File: src/rtl/rll27_pkg.sv
// Shared types and code table for the RLL(2,7) stream encoder.
// Code words are stored left-aligned in 8 bits; the length field says how many leading bits are real.
package rll27_pkg;

    localparam int MAX_CODE_LEN = 8;

    typedef enum logic [2:0] {
        P_IDLE = 3'd0,
        P_0    = 3'd1,
        P_1    = 3'd2,
        P_00   = 3'd3,
        P_01   = 3'd4,
        P_001  = 3'd5
    } parser_state_t;

    // Input word -> code word (left-aligned, MSB is the first code bit on the line)
    localparam logic [7:0] CODE_10   = 8'b0100_0000;
    localparam logic [7:0] CODE_11   = 8'b1000_0000;
    localparam logic [7:0] CODE_000  = 8'b0001_0000;
    localparam logic [7:0] CODE_010  = 8'b1001_0000;
    localparam logic [7:0] CODE_011  = 8'b0010_0000;
    localparam logic [7:0] CODE_0010 = 8'b0010_0100;
    localparam logic [7:0] CODE_0011 = 8'b0000_1000;

    localparam logic [3:0] LEN_SHORT = 4'd4;
    localparam logic [3:0] LEN_MID   = 4'd6;
    localparam logic [3:0] LEN_LONG  = 4'd8;

endpackage

File: src/rtl/rll27_parser.sv
// Prefix parser for the RLL(2,7) code: walks the input-word tree and emits a code word
// combinationally on the bit that completes a word.
module rll27_parser
    import rll27_pkg::*;
(
    input  logic       clk,
    input  logic       rst,
    input  logic       bit_valid,
    input  logic       bit_data,
    output logic       emit,
    output logic [7:0] code,
    output logic [3:0] code_len
);

    parser_state_t state;
    parser_state_t state_next;

    always_comb begin
        state_next = state;
        emit       = 1'b0;
        code       = '0;
        code_len   = '0;
        if (bit_valid) begin
            unique case (state)
                P_IDLE: state_next = bit_data ? P_1 : P_0;
                P_0:    state_next = bit_data ? P_01 : P_00;
                P_1: begin
                    emit       = 1'b1;
                    state_next = P_IDLE;
                    code       = bit_data ? CODE_11 : CODE_10;
                    code_len   = LEN_SHORT;
                end
                P_00: begin
                    if (bit_data) begin
                        state_next = P_001;
                    end else begin
                        emit       = 1'b1;
                        state_next = P_IDLE;
                        code       = CODE_000;
                        code_len   = LEN_MID;
                    end
                end
                P_01: begin
                    emit       = 1'b1;
                    state_next = P_IDLE;
                    code       = bit_data ? CODE_011 : CODE_010;
                    code_len   = LEN_MID;
                end
                P_001: begin
                    emit       = 1'b1;
                    state_next = P_IDLE;
                    code       = bit_data ? CODE_0011 : CODE_0010;
                    code_len   = LEN_LONG;
                end
                default: state_next = P_IDLE;
            endcase
        end
    end

    always_ff @(posedge clk or posedge rst) begin
        if (rst) begin
            state <= P_IDLE;
        end else begin
            state <= state_next;
        end
    end

endmodule

File: src/rtl/rll27_stream_encoder.sv
// RLL(2,7) stream encoder: serial NRZ in, OUT_W-bit code words out, valid/ready on both sides.
// Define RLL27_NRZI_EN to NRZI-map code bits before they are packed.
module rll27_stream_encoder
    import rll27_pkg::*;
#(
    parameter int OUT_W = 8
) (
    input  logic             clk_i,
    input  logic             arst_i,
    input  logic             data_i,
    input  logic             valid_i,
    output logic             ready_o,
    output logic [OUT_W-1:0] data_o,
    output logic             valid_o,
    input  logic             ready_i
);

    localparam int ACC_W = OUT_W + MAX_CODE_LEN;
    localparam int FW    = $clog2(ACC_W + 1);
    localparam logic [FW-1:0] OUT_W_F = FW'(OUT_W);

    // Handshake: a transfer happens on a rising edge where valid and ready are both high;
    // data_o is held unchanged while valid_o is high and ready_i is low.

    logic [ACC_W-1:0] acc;
    logic [ACC_W-1:0] acc_popped;
    logic [ACC_W-1:0] acc_next;
    logic [ACC_W-1:0] code_ext;
    logic [FW-1:0]    fill;
    logic [FW-1:0]    fill_rem;
    logic [FW-1:0]    fill_next;
    logic             accept;
    logic             pop;
    logic             emit;
    logic [7:0]       code;
    logic [7:0]       line_code;
    logic [3:0]       code_len;

    // Accepting only while fill <= OUT_W leaves room for a full 8-bit emit.
    assign ready_o = (fill <= OUT_W_F);
    assign accept  = valid_i & ready_o;
    assign pop     = (fill >= OUT_W_F) && (!valid_o || ready_i);

    rll27_parser u_parser (
        .clk       (clk_i),
        .rst       (arst_i),
        .bit_valid (accept),
        .bit_data  (data_i),
        .emit      (emit),
        .code      (code),
        .code_len  (code_len)
    );

`ifdef RLL27_NRZI_EN
    logic level;
    logic level_next;

    always_comb begin
        level_next = level;
        line_code  = '0;
        for (int i = 0; i < MAX_CODE_LEN; i++) begin
            if (i < int'(code_len)) begin
                level_next       = level_next ^ code[7-i];
                line_code[7-i]   = level_next;
            end
        end
    end

    always_ff @(posedge clk_i or posedge arst_i) begin
        if (arst_i) begin
            level <= 1'b0;
        end else if (emit) begin
            level <= level_next;
        end
    end
`else
    assign line_code = code;
`endif

    // Accumulator is left-aligned: oldest bit at acc[ACC_W-1], bits below fill are kept zero.
    always_comb begin
        acc_popped = pop ? (acc << OUT_W) : acc;
        fill_rem   = pop ? (fill - OUT_W_F) : fill;
        code_ext   = {line_code, {OUT_W{1'b0}}};
        acc_next   = acc_popped;
        fill_next  = fill_rem;
        if (emit) begin
            acc_next  = acc_popped | (code_ext >> fill_rem);
            fill_next = fill_rem + FW'(code_len);
        end
    end

    always_ff @(posedge clk_i or posedge arst_i) begin
        if (arst_i) begin
            acc  <= '0;
            fill <= '0;
        end else begin
            acc  <= acc_next;
            fill <= fill_next;
        end
    end

    always_ff @(posedge clk_i or posedge arst_i) begin
        if (arst_i) begin
            data_o  <= '0;
            valid_o <= 1'b0;
        end else if (pop) begin
            data_o  <= acc[ACC_W-1 -: OUT_W];
            valid_o <= 1'b1;
        end else if (valid_o && ready_i) begin
            valid_o <= 1'b0;
        end
    end

endmodule
File: config.mk
export PLATFORM = ihp-sg13g2
export DESIGN_NAME = rll27_stream_encoder
export DESIGN_NICKNAME = d
export VERILOG_FILES = /design/src/rtl/rll27_pkg.sv /design/src/rtl/rll27_parser.sv /design/src/rtl/rll27_stream_encoder.sv
export SDC_FILE = /design/constraint.sdc
export NUM_CORES = 1
export LEC_CHECK = 0
export ABC_AREA = 1
export CAP_MARGIN = 20
export CELL_PAD_IN_SITES_DETAIL_PLACEMENT = 1
export CELL_PAD_IN_SITES_GLOBAL_PLACEMENT = 2
export CORE_ASPECT_RATIO = 1.2
export CORE_MARGIN = 25
export CORE_UTILIZATION = 35
export CTS_CLUSTER_SIZE = 4
export DETAILED_ROUTE_END_ITERATION = 12
export DONT_BUFFER_PORTS = 1
export PLACE_DENSITY_LB_ADDON = 0.1
export SYNTH_ARGS = -nofsm -noshare
export SYNTH_HDL_FRONTEND = slang
export SYNTH_SLANG_ARGS = --single-unit
File: constraint.sdc
create_clock -name clk_i -period 3.6 [get_ports clk_i]
set_clock_uncertainty 0.1 [all_clocks]
set_input_delay 0.18 -clock clk_i [delete_from_list [all_inputs] [get_ports clk_i]]
set_output_delay 0.18 -clock clk_i [all_outputs]
set_load 0.03 [all_outputs]
==> results.toml, run 1 <==
[outcome]
outcome = "finished clean"

[cells_and_area]
drive_gt1_frac = 0.0758
nets = 218
diodes = 0
area_delta_synth_final_pct = 4.58
n_fill_cell = 604
seq_area_sq_mm = 0.00157
multi_input_area_sq_mm = 0.00118

[route]
drtPass1Iterations = 4
vias = 1335
routed_wl_microns = 5530
wire_per_inst_microns = 26.2
via_per_inst = 6.33
ant_nets = 0
drc = 0
drt-initial-drc-count = 36

[global_route]
grt_pass1_vias = 1442
antenna_found_initial = 0
overflow = 0
track_usage = 0.0417
grt_max_degree = 9
grt_pass1_wl_microns = 9050

[sta]
timing.final.ws_setup_ns = 2.16
finalSetupTns_ns = 0
tightest_slew_ns = 0.224
post-route-min-period_ns = 1.44
rsz0062_at_grt = "no"
fanout_violations = 0
final_max_slew_viol_count = 0
max_freq_mhz = 694
fin_crit_sh = 0.400
setup_viol = 0
finalHoldViolCount = 0
slew-limit-headroom = 0.911

[yosys]
avgSynthCellArea_sq_um = 15.2
synthFlopType = "dfrbpq_1"
synth_area_leader_cell = "dfrbpq_1"
yosys_warnings = 1
synth_top_area_share = 0.528
syn-num-nets = 200
synth_area_leaders = "dfrbpq_1 53%, nand2_1 11%, nand3_1 7.6%"
synthCells = 195
synth_commonest_cells = "46 x nand2_1, 32 x dfrbpq_1, 25 x nand3_1"
synth_cell_type_count = 21
yosysMostFrequentCell = "nand2_1"
syn_area_sq_mm = 0.00297
yosysSeqAreaShare = 0.528
yosys_register_bits = 32

[die]
start_util = 0.362
die_area_sq_mm = 0.0202
taps = 0
coreArea_sq_mm = 0.00821
fp.dieH_microns = 151
row_count = 26
ios = 15
die-width_microns = 134

[place]
port_buffers = 0
hpwl_microns = 4300
pre_cts_ws_ns = 2.17
gp_congestion = 0.477

[critical_path]
r2r-end = "acc[4]"
ff2ff_setup_slack_ns = 2.16
critPathArrivalTime_ns = 1.42
crit_end = "acc[4]"
critPathLaunchType = "flop"
startpoint = "fill[2]"
crit_fanout = 5
path_class = "reg -> reg"
crit_required_ns = 3.58
end_kind = "flop"
r2r_start = "fill[2]"
reg2reg_depth = 9

[clock_tree]
path_clk_slew_ns = 0.04
post_cts.repair.setup_buffers = 0
clock_sinks = 32
clk_latency_ns = 0.22
htreeDepth = 3
cts_tree = "done"
cts_root_buf = "buf_4"
clock_path_buffers = 2
cts_buffers = 9

[power_and_ir_drop]
p_per_area_mw_per_mm2 = 430
ir_drop_uv = 2220
leakagePower_uw = 0.308

[flow_run]
cap_violations = 0

[hold_path]
hp-class = "in -> reg"
-- state kept, by name (all words and copies together), names as in the netlist --
name	count
data_o	8
acc	16
valid_o	1
fill	4
u_parser.state	3
-- kinds of logic after synthesis --
group,after synthesis,synth area share
AO/OA/AOI/OAI,30,0.0947
XOR/XNOR,2,0.00978
buffers and inverters,27,0.0727
flip-flops,32,0.528
multiplexers,3,0.0183
AND/OR/NAND/NOR,101,0.276
-- layout by cell type, fill, tap and decap left out, drive strengths merged --
cell	n
nand2	49
dfrbpq	32
nand3	25
inv	22
buf	20
nor2	18
o21ai	17
a21oi	11
nand2b	5
nand4	3
mux2	3
xnor2	2
a22oi	2
nor2b	1
dlygate4sd3	1
-- where the power goes --
group	internal (uW)	total, uW	switching, uW
logic	130	362	233
registers	701	798	96.7
clock network	91.2	174	82.1
total	922	1330	412
-- metrics by stage --
| stage | area (sq um) | power (uW) | hold WS (ns) | utilization | std cells |
|---|---|---|---|---|---|
| floorplan | 2970 | 1100 | 0.154 | - | 195 |
| global placement | 2960 | 1170 | 0.165 | 0.360 | 201 |
| detailed placement | 2960 | 1170 | 0.173 | 0.360 | 201 |
| CTS | 3100 | 1350 | 0.0243 | 0.378 | 211 |
| global route | 3100 | 1430 | 0.00836 | 0.378 | 211 |
| finish | 3100 | 1330 | 0.0305 | 0.378 | 211 |
-- layout make-up --
cell class	instances	area share
flip-flops and latches	32	0.505
multi-input cells	136	0.382
clock buffers	9	0.0421
inverters	22	0.0403
repair buffers	12	0.0310
-- what timing repair did --
item / 4_1_cts / 5_1_grt
hold buffers: 1 / 0
resized for setup: 0 / 0
endpoints found under the hold margin: 1 / 0
-- worst min path at each step --
stage | from | slack [ns] | endpoint | depth (start not counted)
after CTS | valid_i | 0.02 | u_parser.state[0] | 2
after floorplan | acc[0] | 0.15 | acc[0] | 2
after global routing | valid_i | 0.008 | u_parser.state[0] | 2
after detailed placement | acc[0] | 0.17 | acc[0] | 2
final | valid_i | 0.03 | u_parser.state[0] | 2
after global placement | acc[0] | 0.16 | acc[0] | 2
-- critical path, stage by stage, from the launching register on --
cell and delay (ns):
dfrbpq_1 0.19, nor2_2 0.15, nand2_2 0.07, nand2_2 0.12, nand2_2 0.12, inv_4 0.05, nand2b_2 0.06, o21ai_1 0.14
nand3_1 0.16, o21ai_1 0.14
-- layer usage --
metal	track usage	part of all wire	wire (microns)
Metal2	0.114	0.58	3220
Metal3	0.0595	0.40	2220
Metal4	0	0.017	94
Metal5	0	0	0
Power figures use the tool's default switching activity.
==> run 2: changes to the inputs <==
==> constraint.sdc (replaced) <==
create_clock -name clk_i -period 1.23 [get_ports clk_i]
set_clock_uncertainty 0.1 [all_clocks]
set_input_delay 0.0615 -clock clk_i [delete_from_list [all_inputs] [get_ports clk_i]]
set_output_delay 0.0615 -clock clk_i [all_outputs]
set_load 0.03 [all_outputs]
==> run 2 against run 1 <==
  * Sequential power increased to 2.9 times the previous value
  * Worst hold slack got worse by 0.014 ns
  * Final cell count increased by 17%
  * Total power increased to 3.1 times the previous value
  * Critical path depth decreased by 1
  * Count of clock-buffer cells in the layout increased by 7
  * Largest cell class unchanged
  * Largest power group unchanged
==> results.toml, run 2 (synthesis gave the netlist of run 1 again) <==
[cells_and_area]
nets = 247
n_fill_cell = 601
post-route-cell-area_sq_mm = 0.00345
top_regs = "acc (16), data_o (8), fill (4)"
area_delta_synth_final_pct = 16.1
drive_gt1_frac = 0.158
seq_area_sq_mm = 0.00158
diodes = 0
multi_input_area_sq_mm = 0.00121
largest-register = "acc"
largest_reg_flops = 16
final_common_cell = "nand2_1"
layout_common_cells = "43 x nand2_1, 37 x buf_1, 27 x dfrbpq_1"

[power_and_ir_drop]
leakagePower_uw = 0.289
p_per_area_mw_per_mm2 = 1210
fin_total_pwr_uw = 4160
ir_drop_uv = 6590

[critical_path]
crit_required_ns = 1.23
critPathArrivalTime_ns = 1.18
crit_family = "simple AND/OR/NAND/NOR gates"
path_class = "reg -> reg"
cpPeakStageDelay_ns = 0.21
end_kind = "flop"
worst-path-buf-inv = 2
slowest_stage = "dfrbpq_2"
critPathLaunchType = "flop"
cp_common_cell = "nand3_1"
cp_cell_sequence = "inv_2 > nand3_1 > buf_2 > nor2_1 > nand3_1 > nand3_1 > nand3_1 > o21ai_1"
crit_fanout = 5

[route]
wire_per_inst_microns = 23.7
drc = 0
via_per_inst = 5.75
ant_nets = 0
drt-initial-drc-count = 77
drtPass1Iterations = 4
vias = 1420
routed_wl_microns = 5870

[sta]
max_freq_mhz = 849
post-route-min-period_ns = 1.18
final_max_slew_viol_count = 0
hold-worst-slack_ns = 0.0161
setup_viol = 0
tightest_slew_ns = 0.209
fanout_violations = 0
fin_crit_sh = 0.958
finalHoldViolCount = 0
slew-limit-headroom = 0.917

[die]
taps = 0
die-width_microns = 134
ios = 15
fp.dieH_microns = 151
coreArea_sq_mm = 0.00821
die_area_sq_mm = 0.0202
row_count = 26
start_util = 0.362

[global_route]
antenna_found_initial = 0
grt_pass1_vias = 1453
grt_use_metal2 = 0.112
metal4_usage = 0
grt-busiest-layer = "Metal2"
use_metal3 = 0.0639
grt_pass1_wl_microns = 9070
overflow = 0
grt_max_degree = 9
track_usage = 0.0426

[clock_tree]
path_clk_slew_ns = 0.04
cts_buffers = 9
clock_path_buffers = 2
htreeDepth = 3
cts_tree = "done"
clk_latency_ns = 0.23
clock_sinks = 32
cts_root_buf = "buf_4"

[flow_run]
cap_violations = 0

[outcome]
outcome = "finished clean"

[place]
gp_congestion = 0.482
hpwl_microns = 4490
port_buffers = 0
dpl-instance-area_sq_mm = 0.00307

[hold_path]
hp-class = "in -> reg"
==> run 2: worst register-to-register path, stage delays in order, from the launching register on <==
cell and delay [ns]:
dfrbpq_2 0.21, inv_2 0.05, nand3_1 0.10, buf_2 0.10, nor2_1 0.05, nand3_1 0.12, nand3_1 0.09, nand3_1 0.12
o21ai_1 0.10
==> run 2: path summary, 6_finish.rpt <==
check | end | slack (ns) | start | depth (start not counted)
max in group asynchronous | fill[3] | 0.77 | arst_i | 2
worst max register to register | acc[5] | 0.05 | u_parser.state[0] | 8
min in group asynchronous | acc[8] | 0.04 | arst_i | 1
worst min register to register | acc[1] | 0.18 | acc[1] | 2
worst min-delay path | acc[7] | 0.02 | valid_i | 4
worst max-delay path | acc[5] | 0.05 | u_parser.state[0] | 8
==> run 2: report_power, final <==
group	total [uW]	internal (uW)	switching, uW
logic	1230	485	741
registers	2330	2060	263
clock network	606	331	274
==> run 2: cell type report <==
type                       count  share of cell area
sequential                    32               0.458
multi-input combinational    136               0.351
timing repair buffer          41               0.100
clock buffer                  16              0.0527
inverter                      22              0.0384
==> run 2: metrics by stage <==
step	TNS, ns	std cells	utilization	worst slack (ns)
3_3_place_gp	0	215	0.374	0.0403
3_5_place_dp	0	215	0.374	0.00287
4_1_cts	0	234	0.402	0.00294
5_1_grt	-0.0224	247	0.420	-0.0111
6_report	0	247	0.420	0.0516
2_1_floorplan	-0.0393	195	-	-0.0235
==> run 2: layer usage <==
metal	routed length [microns]	part of all wire
Metal4	115	0.020
Metal5	0	0
Metal3	2380	0.41
Metal2	3370	0.58
==> run 2: timing repair <==
item                       in CTS  in global routing
setup buffers                   0                 13
setup endpoints to repair       1                 17
hold buffers                    3                  0
hold endpoints to repair       11                  0
pin swaps                       0                 11
gates cloned                    0                  0
gates resized for setup         1                 17
==> run 3: changes to the inputs <==
--- a/config.mk
+++ b/config.mk
@@ -16,6 +16,7 @@
 export DETAILED_ROUTE_END_ITERATION = 12
 export DONT_BUFFER_PORTS = 1
 export PLACE_DENSITY_LB_ADDON = 0.1
+export RECOVER_POWER = 25
 export SYNTH_ARGS = -nofsm -noshare
 export SYNTH_HDL_FRONTEND = slang
 export SYNTH_SLANG_ARGS = --single-unit
==> run 3 against run 2 <==
  * Clock power barely moved
  * Final cell count is the same
  * Flip-flop and latch count is the same
  * Highest routed layer unchanged
  * Combinational power hardly changed
  * Via count is 0.42% lower
  * Sequential power is essentially flat
  * Maximum frequency barely moved
  * Sequential share of layout area is essentially flat
==> results.toml, run 3 (synthesis gave the netlist of run 1 again) <==
[cells_and_area]
diodes = 0
n_fill_cell = 603
final_common_cell = "nand2_1"
drive_gt1_frac = 0.150
layout_common_cells = "43 x nand2_1, 39 x buf_1, 27 x dfrbpq_1"
largest_reg_flops = 16
area_delta_synth_final_pct = 16.0
fin_util = 0.419
nets = 247
top_regs = "acc (16), data_o (8), fill (4)"
largest-register = "acc"

[critical_path]
worst-path-buf-inv = 2
startpoint = "u_parser.state[0]"
path_class = "reg -> reg"
crit_family = "simple AND/OR/NAND/NOR gates"
end_kind = "flop"
crit_required_ns = 1.23
cp_cell_sequence = "inv_2 > nand3_1 > buf_2 > nor2_1 > nand3_1 > nand3_1 > nand3_1 > o21ai_1"
r2r_start = "u_parser.state[0]"
slowest_stage = "dfrbpq_2"
critPathArrivalTime_ns = 1.18
critPathLaunchType = "flop"
crit_fanout = 5
cpPeakStageDelay_ns = 0.21
cp_common_cell = "nand3_1"

[clock_tree]
clock_path_buffers = 2
path_clk_slew_ns = 0.04
cts_tree = "done"
htreeDepth = 3
clock_sinks = 32
cts_root_buf = "buf_4"
cts_buffers = 9
clk_latency_ns = 0.23

[sta]
tightest_slew_ns = 0.222
max_freq_mhz = 848
fanout_violations = 0
post-route-min-period_ns = 1.18
setup_viol = 0
finalSetupTns_ns = 0
slew-limit-headroom = 0.911
final_max_slew_viol_count = 0
finalHoldViolCount = 0
fin_crit_sh = 0.959

[power_and_ir_drop]
leakagePower_uw = 0.289
p_per_area_mw_per_mm2 = 1210
ir_drop_uv = 6590
fin_total_pwr_uw = 4160

[die]
row_count = 26
fp.dieH_microns = 151
start_util = 0.362
die-width_microns = 134
ios = 15
die_area_sq_mm = 0.0202
taps = 0
coreArea_sq_mm = 0.00821

[hold_path]
min-delay-start = "valid_i"
hp-class = "in -> reg"

[route]
vias = 1414
routed_wl_microns = 5870
ant_nets = 0
drt-initial-drc-count = 76
via_per_inst = 5.72
drc = 0
wire_per_inst_microns = 23.8
drtPass1Iterations = 4

[global_route]
track_usage = 0.0426
grt_max_degree = 9
overflow = 0
grt_pass1_vias = 1453
antenna_found_initial = 0
grt_pass1_wl_microns = 9070

[place]
port_buffers = 0
gp_congestion = 0.482
hpwl_microns = 4490

[outcome]
outcome = "finished clean"

[flow_run]
cap_violations = 0
run 3: metal layers:
layer | wire, microns | vias to the layer above | share of wire | global-route usage
Metal1 | - | 762 | - | -
Metal2 | 3410 | 636 | 0.58 | 0.112
Metal3 | 2380 | 16 | 0.41 | 0.0639
Metal4 | 78 | 0 | 0.013 | 0
Metal5 | 0 | - | 0 | 0
run 3: stage by stage:
stage          cell area (sq um)  instances  hold slack [ns]  worst slack, ns
3_3_place_gp                3070        215           0.0815           0.0403
6_report                    3440        247           0.0164           0.0505
2_1_floorplan               2970        195           0.0700          -0.0235
5_1_grt                     3440        247         0.000474          -0.0111
4_1_cts                     3300        234           0.0238          0.00294
3_5_place_dp                3070        215           0.0899          0.00287
run 3: worst paths after layout:
check                          end  slack [ns]  cells past startpoint
max                         acc[5]        0.05                      8
min                         acc[7]        0.02                      4
max reg2reg                 acc[5]        0.05                      8
min reg2reg                 acc[1]        0.18                      2
max in group asynchronous  acc[13]        0.70                      2
min in group asynchronous   acc[8]        0.04                      1
run 3: where the power goes:
group	total, uW	switching, uW	internal, uW
Clock	605	273	331
Combinational	1230	742	484
Sequential	2330	263	2060
run 3: final cells by class:
type / instances / area [sq um] / area share
inverters: 22 / 132 / 0.0385
flip-flops and latches: 32 / 1580 / 0.458
clock buffers: 16 / 181 / 0.0527
multi-input cells: 136 / 1210 / 0.352
repair buffers: 41 / 341 / 0.0991
run 3: tightest hold or removal path, cell delays in order:
cell     delay [ns]
nand4_1        0.04
nand2_1        0.07
nand3_1        0.06
nand3_1        0.06
run 3: what timing repair did:
item | CTS | global route
endpoints found under the hold margin | 11 | 0
setup buffers | 0 | 13
gates cloned | 0 | 0
hold buffers | 3 | 0
setup endpoints to repair | 1 | 17
pin swaps | 0 | 11
resized for setup | 1 | 17
